**src/rtl/dual_digit_display_multiplexer.sv**
```systemverilog
// ---------------------------------------------------------------------------
// dual_digit_display_multiplexer
//
// Time-multiplexes two 7-segment digits that share one segment bus. The left
// digit shows the previous key and the right digit shows the newest key. Each
// digit is lit for REFRESH_CYCLES clocks. Between show phases there are
// BLANK_CYCLES clocks of all-off dead time, which avoids ghosting while the
// anode drivers switch. The fixed cycle is:
//   BLANK_L -> SHOW_L -> BLANK_R -> SHOW_R -> BLANK_L ...
//
// A key code is {row[3:0], col[3:0]}, where each nibble is one-hot. Any code
// whose nibbles are not both one-hot decodes to a blank digit.
//
// Parameters
//   REFRESH_CYCLES  clocks each digit is lit per show phase (>= 2)
//   BLANK_CYCLES    clocks of dead time between show phases (>= 1)
//
// Ports
//   clk                     system clock, rising-edge active
//   reset                   synchronous, active-low reset
//   most_recent_key         newest key code, shown on the right digit
//   second_most_recent_key  previous key code, shown on the left digit
//   segments                active-low segment drive, bit0 = a .. bit6 = g
//   anode_enable            active-low digit enables, bit1 = left, bit0 = right
// ---------------------------------------------------------------------------
module dual_digit_display_multiplexer #(
    parameter int unsigned REFRESH_CYCLES = 24000,
    parameter int unsigned BLANK_CYCLES   = 240
) (
    input  logic       clk,
    input  logic       reset,
    input  logic [7:0] most_recent_key,
    input  logic [7:0] second_most_recent_key,
    output logic [6:0] segments,
    output logic [1:0] anode_enable
);

    // The counter is sized to hold the longer phase's final count.
    localparam int unsigned MaxCycles = (REFRESH_CYCLES > BLANK_CYCLES) ?
                                        REFRESH_CYCLES : BLANK_CYCLES;
    localparam int unsigned CntWidth  = (MaxCycles > 1) ? $clog2(MaxCycles) : 1;

    localparam logic [CntWidth-1:0] RefreshLast = CntWidth'(REFRESH_CYCLES - 1);
    localparam logic [CntWidth-1:0] BlankLast   = CntWidth'(BLANK_CYCLES - 1);

    typedef enum logic [1:0] {
        StBlankL,
        StShowL,
        StBlankR,
        StShowR
    } state_e;

    // -----------------------------------------------------------------------
    // Decode helpers
    // -----------------------------------------------------------------------

    // Returns {valid, hex}. Only the 16 codes with both nibbles one-hot are
    // valid, so the case items also reject every malformed code.
    function automatic logic [4:0] key_to_hex(input logic [7:0] key);
        logic [4:0] result;
        result = 5'h00;
        case (key)
            8'h11:   result = {1'b1, 4'hE};
            8'h12:   result = {1'b1, 4'h2};
            8'h14:   result = {1'b1, 4'h3};
            8'h18:   result = {1'b1, 4'hA};
            8'h21:   result = {1'b1, 4'h4};
            8'h22:   result = {1'b1, 4'h5};
            8'h24:   result = {1'b1, 4'h6};
            8'h28:   result = {1'b1, 4'hB};
            8'h41:   result = {1'b1, 4'h7};
            8'h42:   result = {1'b1, 4'h8};
            8'h44:   result = {1'b1, 4'h9};
            8'h48:   result = {1'b1, 4'hC};
            8'h81:   result = {1'b1, 4'hF};
            8'h82:   result = {1'b1, 4'h1};
            8'h84:   result = {1'b1, 4'h0};
            8'h88:   result = {1'b1, 4'hD};
            default: result = 5'h00;
        endcase
        return result;
    endfunction

    // Active-high gfedcba pattern for a hex digit.
    function automatic logic [6:0] hex_to_seg(input logic [3:0] hex);
        logic [6:0] seg;
        seg = 7'h00;
        case (hex)
            4'h0:    seg = 7'h3F;
            4'h1:    seg = 7'h06;
            4'h2:    seg = 7'h5B;
            4'h3:    seg = 7'h4F;
            4'h4:    seg = 7'h66;
            4'h5:    seg = 7'h6D;
            4'h6:    seg = 7'h7D;
            4'h7:    seg = 7'h07;
            4'h8:    seg = 7'h7F;
            4'h9:    seg = 7'h6F;
            4'hA:    seg = 7'h77;
            4'hB:    seg = 7'h7C;
            4'hC:    seg = 7'h39;
            4'hD:    seg = 7'h5E;
            4'hE:    seg = 7'h79;
            4'hF:    seg = 7'h71;
            default: seg = 7'h00;
        endcase
        return seg;
    endfunction

    // Active-high lit pattern for a key code; all zeros means blank.
    function automatic logic [6:0] key_to_lit(input logic [7:0] key);
        logic [4:0] vh;
        vh = key_to_hex(key);
        return vh[4] ? hex_to_seg(vh[3:0]) : 7'h00;
    endfunction

    // -----------------------------------------------------------------------
    // State
    // -----------------------------------------------------------------------

    state_e              state_q, state_d;
    logic [CntWidth-1:0] cnt_q, cnt_d;

    // Snapshots and output registers are held active-high, so that the
    // all-zero value means "dark". The output pins are their inversion.
    // Because of this, a register that has never been written also reads as
    // anodes off and segments off, rather than as both digits enabled.
    logic [6:0] snap_l_q, snap_l_d;
    logic [6:0] snap_r_q, snap_r_d;
    logic [6:0] seg_on_q, seg_on_d;
    logic [1:0] anode_on_q, anode_on_d;

    logic       phase_done;
    logic [6:0] lit_left;
    logic [6:0] lit_right;

    assign lit_left  = key_to_lit(second_most_recent_key);
    assign lit_right = key_to_lit(most_recent_key);

    // -----------------------------------------------------------------------
    // Process 1: state, counter, snapshot and output registers
    // -----------------------------------------------------------------------
    always_ff @(posedge clk) begin
        if (!reset) begin
            state_q    <= StBlankL;
            cnt_q      <= '0;
            snap_l_q   <= 7'h00;
            snap_r_q   <= 7'h00;
            seg_on_q   <= 7'h00;
            anode_on_q <= 2'b00;
        end else begin
            state_q    <= state_d;
            cnt_q      <= cnt_d;
            snap_l_q   <= snap_l_d;
            snap_r_q   <= snap_r_d;
            seg_on_q   <= seg_on_d;
            anode_on_q <= anode_on_d;
        end
    end

    // -----------------------------------------------------------------------
    // Process 2: next state, phase counter and snapshots
    // -----------------------------------------------------------------------
    always_comb begin
        state_d  = state_q;
        cnt_d    = cnt_q + CntWidth'(1);
        snap_l_d = snap_l_q;
        snap_r_d = snap_r_q;

        unique case (state_q)
            StShowL, StShowR: phase_done = (cnt_q == RefreshLast);
            default:          phase_done = (cnt_q == BlankLast);
        endcase

        if (phase_done) begin
            cnt_d = '0;
            unique case (state_q)
                StBlankL: begin
                    state_d  = StShowL;
                    // Capture the key on the entry edge and hold it for the
                    // whole show phase.
                    snap_l_d = lit_left;
                end
                StShowL:  state_d = StBlankR;
                StBlankR: begin
                    state_d  = StShowR;
                    snap_r_d = lit_right;
                end
                default:  state_d = StBlankL;
            endcase
        end
    end

    // -----------------------------------------------------------------------
    // Process 3: outputs
    // The next output values are decoded from the next state. Registering
    // them keeps the pins in step with state_q, and no key input reaches a
    // pin without passing through a flop.
    // -----------------------------------------------------------------------
    always_comb begin
        seg_on_d   = 7'h00;
        anode_on_d = 2'b00;
        unique case (state_d)
            StShowL: begin
                anode_on_d = 2'b10;
                seg_on_d   = snap_l_d;
            end
            StShowR: begin
                anode_on_d = 2'b01;
                seg_on_d   = snap_r_d;
            end
            default: begin
                anode_on_d = 2'b00;
                seg_on_d   = 7'h00;
            end
        endcase
    end

    assign segments     = ~seg_on_q;
    assign anode_enable = ~anode_on_q;

endmodule

```
**config.mk**
```make
export PLATFORM = asap7
export DESIGN_NAME = dual_digit_display_multiplexer
export DESIGN_NICKNAME = d
export VERILOG_FILES = /design/src/rtl/dual_digit_display_multiplexer.sv
export SDC_FILE = /design/constraint.sdc
export NUM_CORES = 1
export LEC_CHECK = 0
export BUFFER_PORTS_ARGS = -buffer_cell BUFx2_ASAP7_75t_R
export CORE_UTILIZATION = 48
export CORNER = BC
export DETAILED_ROUTE_END_ITERATION = 8
export GPL_TIMING_DRIVEN = 0
export PLACE_DENSITY = 0.75
export SLEW_MARGIN = 20
export SYNTH_ARGS = -nofsm -noshare
export SYNTH_HDL_FRONTEND = slang
export SYNTH_SLANG_ARGS = --single-unit
export TNS_END_PERCENT = 100
```
**constraint.sdc**
```tcl
# times in ps, capacitances in fF
create_clock -name clk -period 370 [get_ports clk]
set_input_delay 18.5 -clock clk [delete_from_list [all_inputs] [get_ports clk]]
set_output_delay 18.5 -clock clk [all_outputs]
set_load 0.5 [all_outputs]
```
==> Word level (Yosys, flattened, before mapping) <==
Memory sizes are Yosys's and may differ from the RTL's.
Index checks and enable logic that the tools add are counted.
{ "word_totals": {"regBits": 40, "latch_bits": 0, "mem_bits_rw": 0, "rom_bits": 224, "input_bits": 18, "output_inout_bits": 9, "mem_count": 2} }
{ "memory_table": {"columns": ["name", "words", "width", "read_ports", "rd_ports_with_merged_regs", "wr", "line", "source"], "rows": [
  ["(name not given)", 16, 7, 1, 0, 0, "88", "case (hex)"],
  ["(name not given)", 16, 7, 1, 0, 0, "88", null]
]} }
{ "classes": {"addsub": 1, "mul": 0, "n_div": 0, "order_cmp": 0, "n_eq_ne": 39, "shifts": 0, "muxes": 13, "bitwise": 3, "reduce_logical": 3} }
{ "op_table": {"columns": ["op", "n"], "rows": [
  ["one-hot mux 5 bit (16 select lines)", 2],
  ["equality test 8 x 5 -> 1 bit, second input constant", 8],
  ["equality test 8 x 6 -> 1 bit, second input constant", 8],
  ["equality test 8 x 7 -> 1 bit, second input constant", 8],
  ["equality test 8 bit, second input constant", 8],
  ["2-to-1 mux 7 bit", 6],
  ["adder 15 x 1 -> 15 bit, second input constant", 1],
  ["equality test 15 bit, second input constant", 1],
  ["equality test 15 x 8 -> 1 bit, second input constant", 1],
  ["one-hot mux 7 bit (2 select lines)", 1],
  ["NOT 7 bit", 1],
  ["equality test 2 bit, second input constant", 3],
  ["one-hot mux 2 bit (3 select lines)", 1],
  ["equality test 2 x 1 -> 1 bit, second input constant", 2],
  ["one-hot mux 2 bit (2 select lines)", 1],
  ["OR reduction 2 bit", 2],
  ["logical NOT 2 bit", 1],
  ["2-to-1 mux 2 bit", 1],
  ["NOT 2 bit", 1],
  ["2-to-1 mux 1 bit", 1],
  ["NOT 1 bit", 1]
]} }

==> Logic depth before layout (Yosys ltp) <==
Gate-level depths: netlist (run 1).
An unclocked memory read counts as a cell.
{ "logic_depth": {"ltp_word": 7, "mapped_depth": 11, "mapped_depth_nobuf": 9} }

==> Worst setup path before layout (run 1) <==
Ideal clock, no wire load.
{ "synth_timing": {"path_type": "reg-to-reg", "from": "register cnt_q[0]", "to": "register cnt_q[14]", "setup_time_ps": 14.9, "arrival_time_ps": 276.4, "required_ps": 355.1, "setup_slack_ps": 78.7, "path_stages_with_launch": 10, "n_path_buf": 0, "synth_period_minus_slack_ps": 291.3, "cell_sequence": "DFFHQNx1 -> OR4x2 -> OR3x2 -> OR2x2 -> OR3x1 -> OR3x1 -> OR3x1 -> OR2x2 -> XOR2x2 -> AND2x4"} }
{ "synth_via": {"elab_chain_len": 3, "word_cells_on_any_way": 5} }
{ "synth_lines": {"columns": ["element", "line", "source"], "rows": [
  ["start: declaration", "122", "logic [CntWidth-1:0] cnt_q, cnt_d;"],
  ["start signal: assignment", "153", "cnt_q <= cnt_d;"],
  ["parallel branches: the longest is 3 deep, another holds adder 15 x 1 -> 15 bit", null, null]
]} }
Several ways; the timed one is not identified.
A chain may end at the register's enable or synchronous reset.

==> Final worst setup path (run 1) <==
Same ends and word-level chain as after synthesis.

==> impl_metrics.tcl, run 1 <==
set metrics [dict create \
    report.final.slew_viol_count 0 \
    routedWlPerCell_um 1.48 \
    fill_cells 433 \
    setup_viol 0 \
    post-route-util_pct 55.1 \
    drtAntennaViolNets 0 \
    wirelength_um 636 \
    finalCritPeriodShare_pct 81.5 \
    max_stage_delay_ps 52 \
    slew-limit-headroom_pct 82.2 \
    grtUsageTotal_pct 6.44 \
    post-cts-setup-buffers 0 \
    grt_max_degree 15 \
    numPortBuffers 25 \
    startpoint_type "flop" \
    dr.pass1.iters 3 \
    die_w_um 11.0 \
    synth_nets 347 \
    drt_iter0_markers 48 \
    viasPerCell 6.78 \
    finalHoldViolations 0 \
    power_density_mw_per_mm2 7420 \
    cts_resized 0 \
    hpwl_um 511 \
    fin_area_um2 44.0 \
    finalPower_mw 0.327 \
    placed_cells 420 \
    p_leak_nw 29.7 \
    clock_latency_ps 41 \
    path_clk_slew_ps 31 \
    fmax_mhz 3320 \
    status "complete, no violations" \
    cts_max_level 2 \
    cts_tree "built" \
    place_congestion 0.530 \
    r2r-end "cnt_q[14]" \
    crit_path_max_fanout 6 \
    arrival_ps 338 \
    syn_area_um2 39.2 \
    yosys_warnings 1 \
    drv_cap 0 \
    final_cells 429 \
    cp-startpoint "cnt_q[0]" \
    critPathRequiredTime_ps 407 \
    yosysSeqAreaShare_pct 29.8 \
    cp_cell_sequence "OR4x2, OR3x2, OR2x2, OR3x1, OR3x1, OR3x1, OR2x2, XOR2x2, AND2x4" \
    worstMarginPinSlew_ps 57.0 \
    cts_hold_buf 1 \
    rsz0062_at_grt "no" \
    wl_m2_um 260 \
    wl_m4_um 41 \
    cp_common_cell "OR3x1" \
    wl_m3_um 320 \
    overflow 0 \
    clock_path_buffers 2 \
    clock-root-buffer "BUFx2" \
    skew_ps 3.82 \
    setup_tns_ps 0 \
    n_antenna_cell 0 \
    avgSynthCellArea_um2 0.119 \
    numCtsBuffers 5 \
    placementRows 33 \
    design.core.area_um2 79.9 \
    nets 380 \
    drc 0 \
    post_dp_cell_area_um2 43.0 \
    worstSetupEndpoint "cnt_q[14]" \
    ff2ff_path_depth 9 \
    yosys_register_bits 40 \
    r2r-start "cnt_q[0]" \
    vias 2907 \
    grt_pass1_vias 2652 \
    synthCells 329 \
    regArea_um2 11.7 \
    synth_cell_types 35 \
    cts_sinks 40 \
    vdd_drop_max_uv 2390 \
    min_period_ps 302 \
    layout-drive-gt1-share_pct 35.0 \
    multi_input_area_um2 24.9 \
    criticalPathCategory "flop to flop" \
    ios 27 \
    dieArea_um2 122 \
    cp-end-kind "flop" \
    grt_pass1_wl_um 1080 \
    syn2layout_area_growth_pct 12.3 \
    crit_slowest_cell "DFFHQNx1" \
    start_util_pct 49.1 \
    ff2ff_setup_slack_ps 68 \
    fp.dieH_um 11.0 \
    min_path_type "input port to flop" \
]
critical path, delay by kind of cell, from the launching register on:
family	cells	cell delay (ps)
simple gates	8	218
flops	1	52
xor+xnor	1	25
state kept, by name, summed over array words and instances (netlist names):
register,count
cnt_q,15
seg_on_q,7
snap_l_q,7
snap_r_q,7
anode_on_q,2
state_q,2
worst min path at each step:
| stage | startpoint | end | slack (ps) | depth (start not counted) |
|---|---|---|---|---|
| 5_1_grt | reset | cnt_q[3] | 5 | 3 |
| 3_5_place_dp | reset | state_q[1] | 40 | 2 |
| 6_report | reset | state_q[1] | 6 | 3 |
| 2_1_floorplan | reset | state_q[1] | 37 | 2 |
| 4_1_cts | reset | cnt_q[3] | 6 | 3 |
| 3_3_place_gp | reset | cnt_q[3] | 40 | 2 |
Yosys cell counts:
cell	instances	share of area, %
DFFHQNx1	40	30
INVx1	37	4.1
AND2x2	27	6.0
OR3x1	23	5.1
NAND2x1	22	4.9
AND3x1	21	4.7
AO21x1	20	4.5
OR4x1	20	5.2
BUFx2	14	2.6
OR2x2	13	2.9
NOR2x1	12	2.7
OA211x2	10	3.0
OAI21x1	10	3.0
XNOR2x2	9	3.7
OA21x2	8	2.1
AO22x1	7	2.3
AO32x1	5	1.5
NAND3x1	5	2.0
AOI21x1	4	1.2
OAI22x1	4	1.5
XOR2x2	3	1.2
OA22x2	2	0.74
AND2x4	1	0.37
AO221x1	1	0.37
AO31x2	1	0.60
AOI211x1	1	0.45
AOI221x1	1	0.52
AOI22x1	1	0.37
MAJx2	1	0.33
NOR3x1	1	0.41
OA222x2	1	0.45
OA31x2	1	0.56
OR3x2	1	0.26
OR4x2	1	0.30
OR5x1	1	0.30
metal layers:
layer	track usage [%]	share of wire, %	up-vias
M7	0	0	-
M6	0	0	0
M5	1.33	2.2	0
M4	1.94	6.4	23
M3	13.2	50	111
M2	14.6	41	1554
M1	-	-	1219
layout make-up:
class	count	area share, %
Buffer	14	2.32
Clock buffer	6	1.82
Clock inverter	2	0.431
Inverter	37	3.68
Multi-Input combinational cell	238	56.6
Sequential cell	40	26.5
Tap cell	66	4.37
Timing Repair Buffer	26	4.31
cells in the final DEF (no fill, tap or decap), types with 2 or more instances in the layout:
cell / count
AND2x2: 27
AND3x1: 21
AO21x1: 20
AO22x1: 7
AO32x1: 5
AOI21x1: 4
BUFx2: 45
DFFHQNx1: 40
INVx1: 37
NAND2x1: 22
NAND3x1: 5
NOR2x1: 12
OA211x2: 10
OA21x2: 8
OA22x2: 2
OAI21x1: 10
OAI22x1: 4
OR2x2: 13
OR3x1: 23
OR4x1: 20
XNOR2x2: 9
XOR2x2: 3
cell families (layout without fill, tap and decap cells):
logic type	count (synthesis)	in the layout	synth area share [%]
fa+ha+maj	1	1	0.335
simple gates	148	148	35.2
xor+xnor	12	12	4.91
compound gates	77	77	23.1
buf+inv	51	85	6.73
flops	40	40	29.8
through the flow:
| step | worst slack, ps | hold slack (ps) |
|---|---|---|
| 2_1_floorplan | 78.7 | 37.2 |
| 3_3_place_gp | 70.0 | 40.3 |
| 3_5_place_dp | 67.4 | 40.1 |
| 4_1_cts | 69.7 | 5.62 |
| 5_1_grt | 62.0 | 5.38 |
| 6_report | 68.4 | 5.79 |
report_power, final:
part	internal, mW	switching [mW]
registers	0.163	0.00136
logic	0.0196	0.0226
clock network	0.0587	0.0611
(Power assumes the default switching activity.)
==> run 2: changes to the inputs <==
--- a/config.mk
+++ b/config.mk
@@ -10,7 +10,7 @@
 export CORNER = BC
 export DETAILED_ROUTE_END_ITERATION = 8
 export GPL_TIMING_DRIVEN = 0
-export PLACE_DENSITY = 0.75
+export PLACE_DENSITY = 0.78
 export SLEW_MARGIN = 20
 export SYNTH_ARGS = -nofsm -noshare
 export SYNTH_HDL_FRONTEND = slang
==> constraint.sdc (replaced) <==
# times in ps, capacitances in fF
create_clock -name clk -period 270 [get_ports clk]
set_input_delay 13.5 -clock clk [delete_from_list [all_inputs] [get_ports clk]]
set_output_delay 13.5 -clock clk [all_outputs]
set_load 0.5 [all_outputs]
==> run 2 against run 1 <==
Compared with the run above: register-to-register slack lost 66 ps; worst setup slack worse by 66 ps; fmax grew 13%; largest cell class unchanged; largest power group unchanged.
==> impl_metrics.tcl, run 2 (synthesis results as in run 1) <==
set metrics [dict create \
    mostFrequentLayoutCells "46 x BUFx2, 40 x DFFHQNx1, 37 x INVx1, 27 x AND2x2, 23 x OR3x1" \
    cts_tree "built" \
    wl_m2_um 266 \
    grt_pass1_vias 2734 \
    report.final.slew_viol_count 0 \
    fin_area_um2 44.6 \
    crit_path_max_fanout 4 \
    post_dp_cell_area_um2 43.0 \
    r2r-end "cnt_q[14]" \
    place_ws_ps -31.6 \
    dieArea_um2 122 \
    overflow 0 \
    design.core.area_um2 79.9 \
    cts_sinks 40 \
    hold_start "reset" \
    numCtsBuffers 5 \
    fin_ws_ps 2.54 \
    wirelength_um 654 \
    layout_commonest_cell "BUFx2" \
    wl_m3_um 327 \
    n_antenna_cell 0 \
    grt_pass1_wl_um 1110 \
    path_clk_slew_ps 28 \
    cts_resized 0 \
    setup_viol 0 \
    cp-end-kind "flop" \
    fp.dieH_um 11.0 \
    p_leak_nw 30.7 \
    worstMarginPinSlew_ps 55.9 \
    grtUsageTotal_pct 6.57 \
    ff2ff_path_depth 9 \
    drc 0 \
    hold_depth 3 \
    dr.pass1.iters 4 \
    vdd_drop_max_uv 2960 \
    critPathRequiredTime_ps 305 \
    hpwl_um 509 \
    start_util_pct 49.1 \
    status "complete, no violations" \
    wl_m4_um 46 \
    min_period_ps 267 \
    top_register "cnt_q" \
    post-route-util_pct 55.9 \
    finalCritPeriodShare_pct 99.1 \
    slew-limit-headroom_pct 82.5 \
    die_w_um 11.0 \
    cts_max_level 2 \
    numPortBuffers 25 \
    syn2layout_area_growth_pct 13.9 \
    placementRows 33 \
    r2r-start "cnt_q[2]" \
    hold_end "cnt_q[3]" \
    grt_max_degree 13 \
    min_path_type "input port to flop" \
    routedWlPerCell_um 1.49 \
    place_congestion 0.524 \
    viasPerCell 6.71 \
    rsz0062_at_grt "yes" \
    drt_iter0_markers 72 \
    clock_latency_ps 40 \
    clock-root-buffer "BUFx2" \
    skew_ps 3.60 \
    power_density_mw_per_mm2 9380 \
    ff2ff_setup_slack_ps 3 \
    ios 27 \
    startpoint_type "flop" \
    arrival_ps 303 \
    clock_path_buffers 2 \
    drtAntennaViolNets 0 \
    drv_cap 0 \
    nets 390 \
    finalPower_mw 0.419 \
    criticalPathCategory "flop to flop" \
    finalHoldViolations 0 \
    layout-drive-gt1-share_pct 36.7 \
    fmax_mhz 3740 \
    vias 2947 \
    largest_reg_flops 15 \
]
-- run 2: worst max path at each step --
stage | end | start | slack [ps] | depth (start not counted)
after floorplan | cnt_q[14] | cnt_q[0] | -20 | 9
after global placement | cnt_q[14] | cnt_q[0] | -28 | 9
after detailed placement | cnt_q[14] | cnt_q[0] | -32 | 9
after CTS | cnt_q[14] | cnt_q[3] | 0.6 | 9
after global routing | cnt_q[14] | cnt_q[2] | -3 | 9
final | cnt_q[14] | cnt_q[2] | 3 | 9
-- run 2: stage by stage --
step | setup TNS [ps] | hold slack [ps] | instances
6_report | 0 | 1.94 | 439
5_1_grt | -3.14 | 1.57 | 439
4_1_cts | 0 | 2.18 | 435
3_5_place_dp | -33.6 | 35.3 | 420
3_3_place_gp | -28.4 | 35.5 | 420
2_1_floorplan | -19.6 | 32.2 | 329
-- run 2: area by class of cell --
| type | instances | area [µm²] |
|---|---|---|
| buffer | 14 | 1.02 |
| clock buffer | 7 | 0.671 |
| clock inverter | 1 | 0.0729 |
| fill | 427 | 35.2 |
| inverter | 37 | 1.62 |
| multi-input combinational | 238 | 24.9 |
| sequential | 40 | 11.7 |
| tap | 66 | 1.92 |
| timing repair buffer | 36 | 2.77 |
-- run 2: critical path, stage by stage, from the launching register on --
cell	delay, ps
DFFHQNx1	42
OR4x2	34
OR3x2	27
OR2x2	21
OR3x1	28
OR3x1	25
OR3x1	27
OR2x2	20
XOR2x2	24
AND2x4	13
-- run 2: repair_timing --
item,CTS,global route
hold buffers,1,0
pin swaps,2,6
setup buffers,6,4
gates cloned,0,0
endpoints found under the setup margin,1,1
endpoints found under the hold margin,5,0
-- run 2: report_power, final --
| part | switching [mW] | internal (mW) | leakage, nW |
|---|---|---|---|
| logic | 0.0325 | 0.0293 | 23.6 |
| clock network | 0.0756 | 0.0570 | 0.538 |
| registers | 0.000787 | 0.223 | 6.59 |
-- run 2: metal layers --
layer,GRT usage [%],share of wire [%],vias to the layer above
M6,0,0,0
M2,14.9,41,1556
M5,1.30,2.0,0
M1,-,-,1239
M3,13.6,50,135
M7,0,0,-
M4,1.84,7.0,17
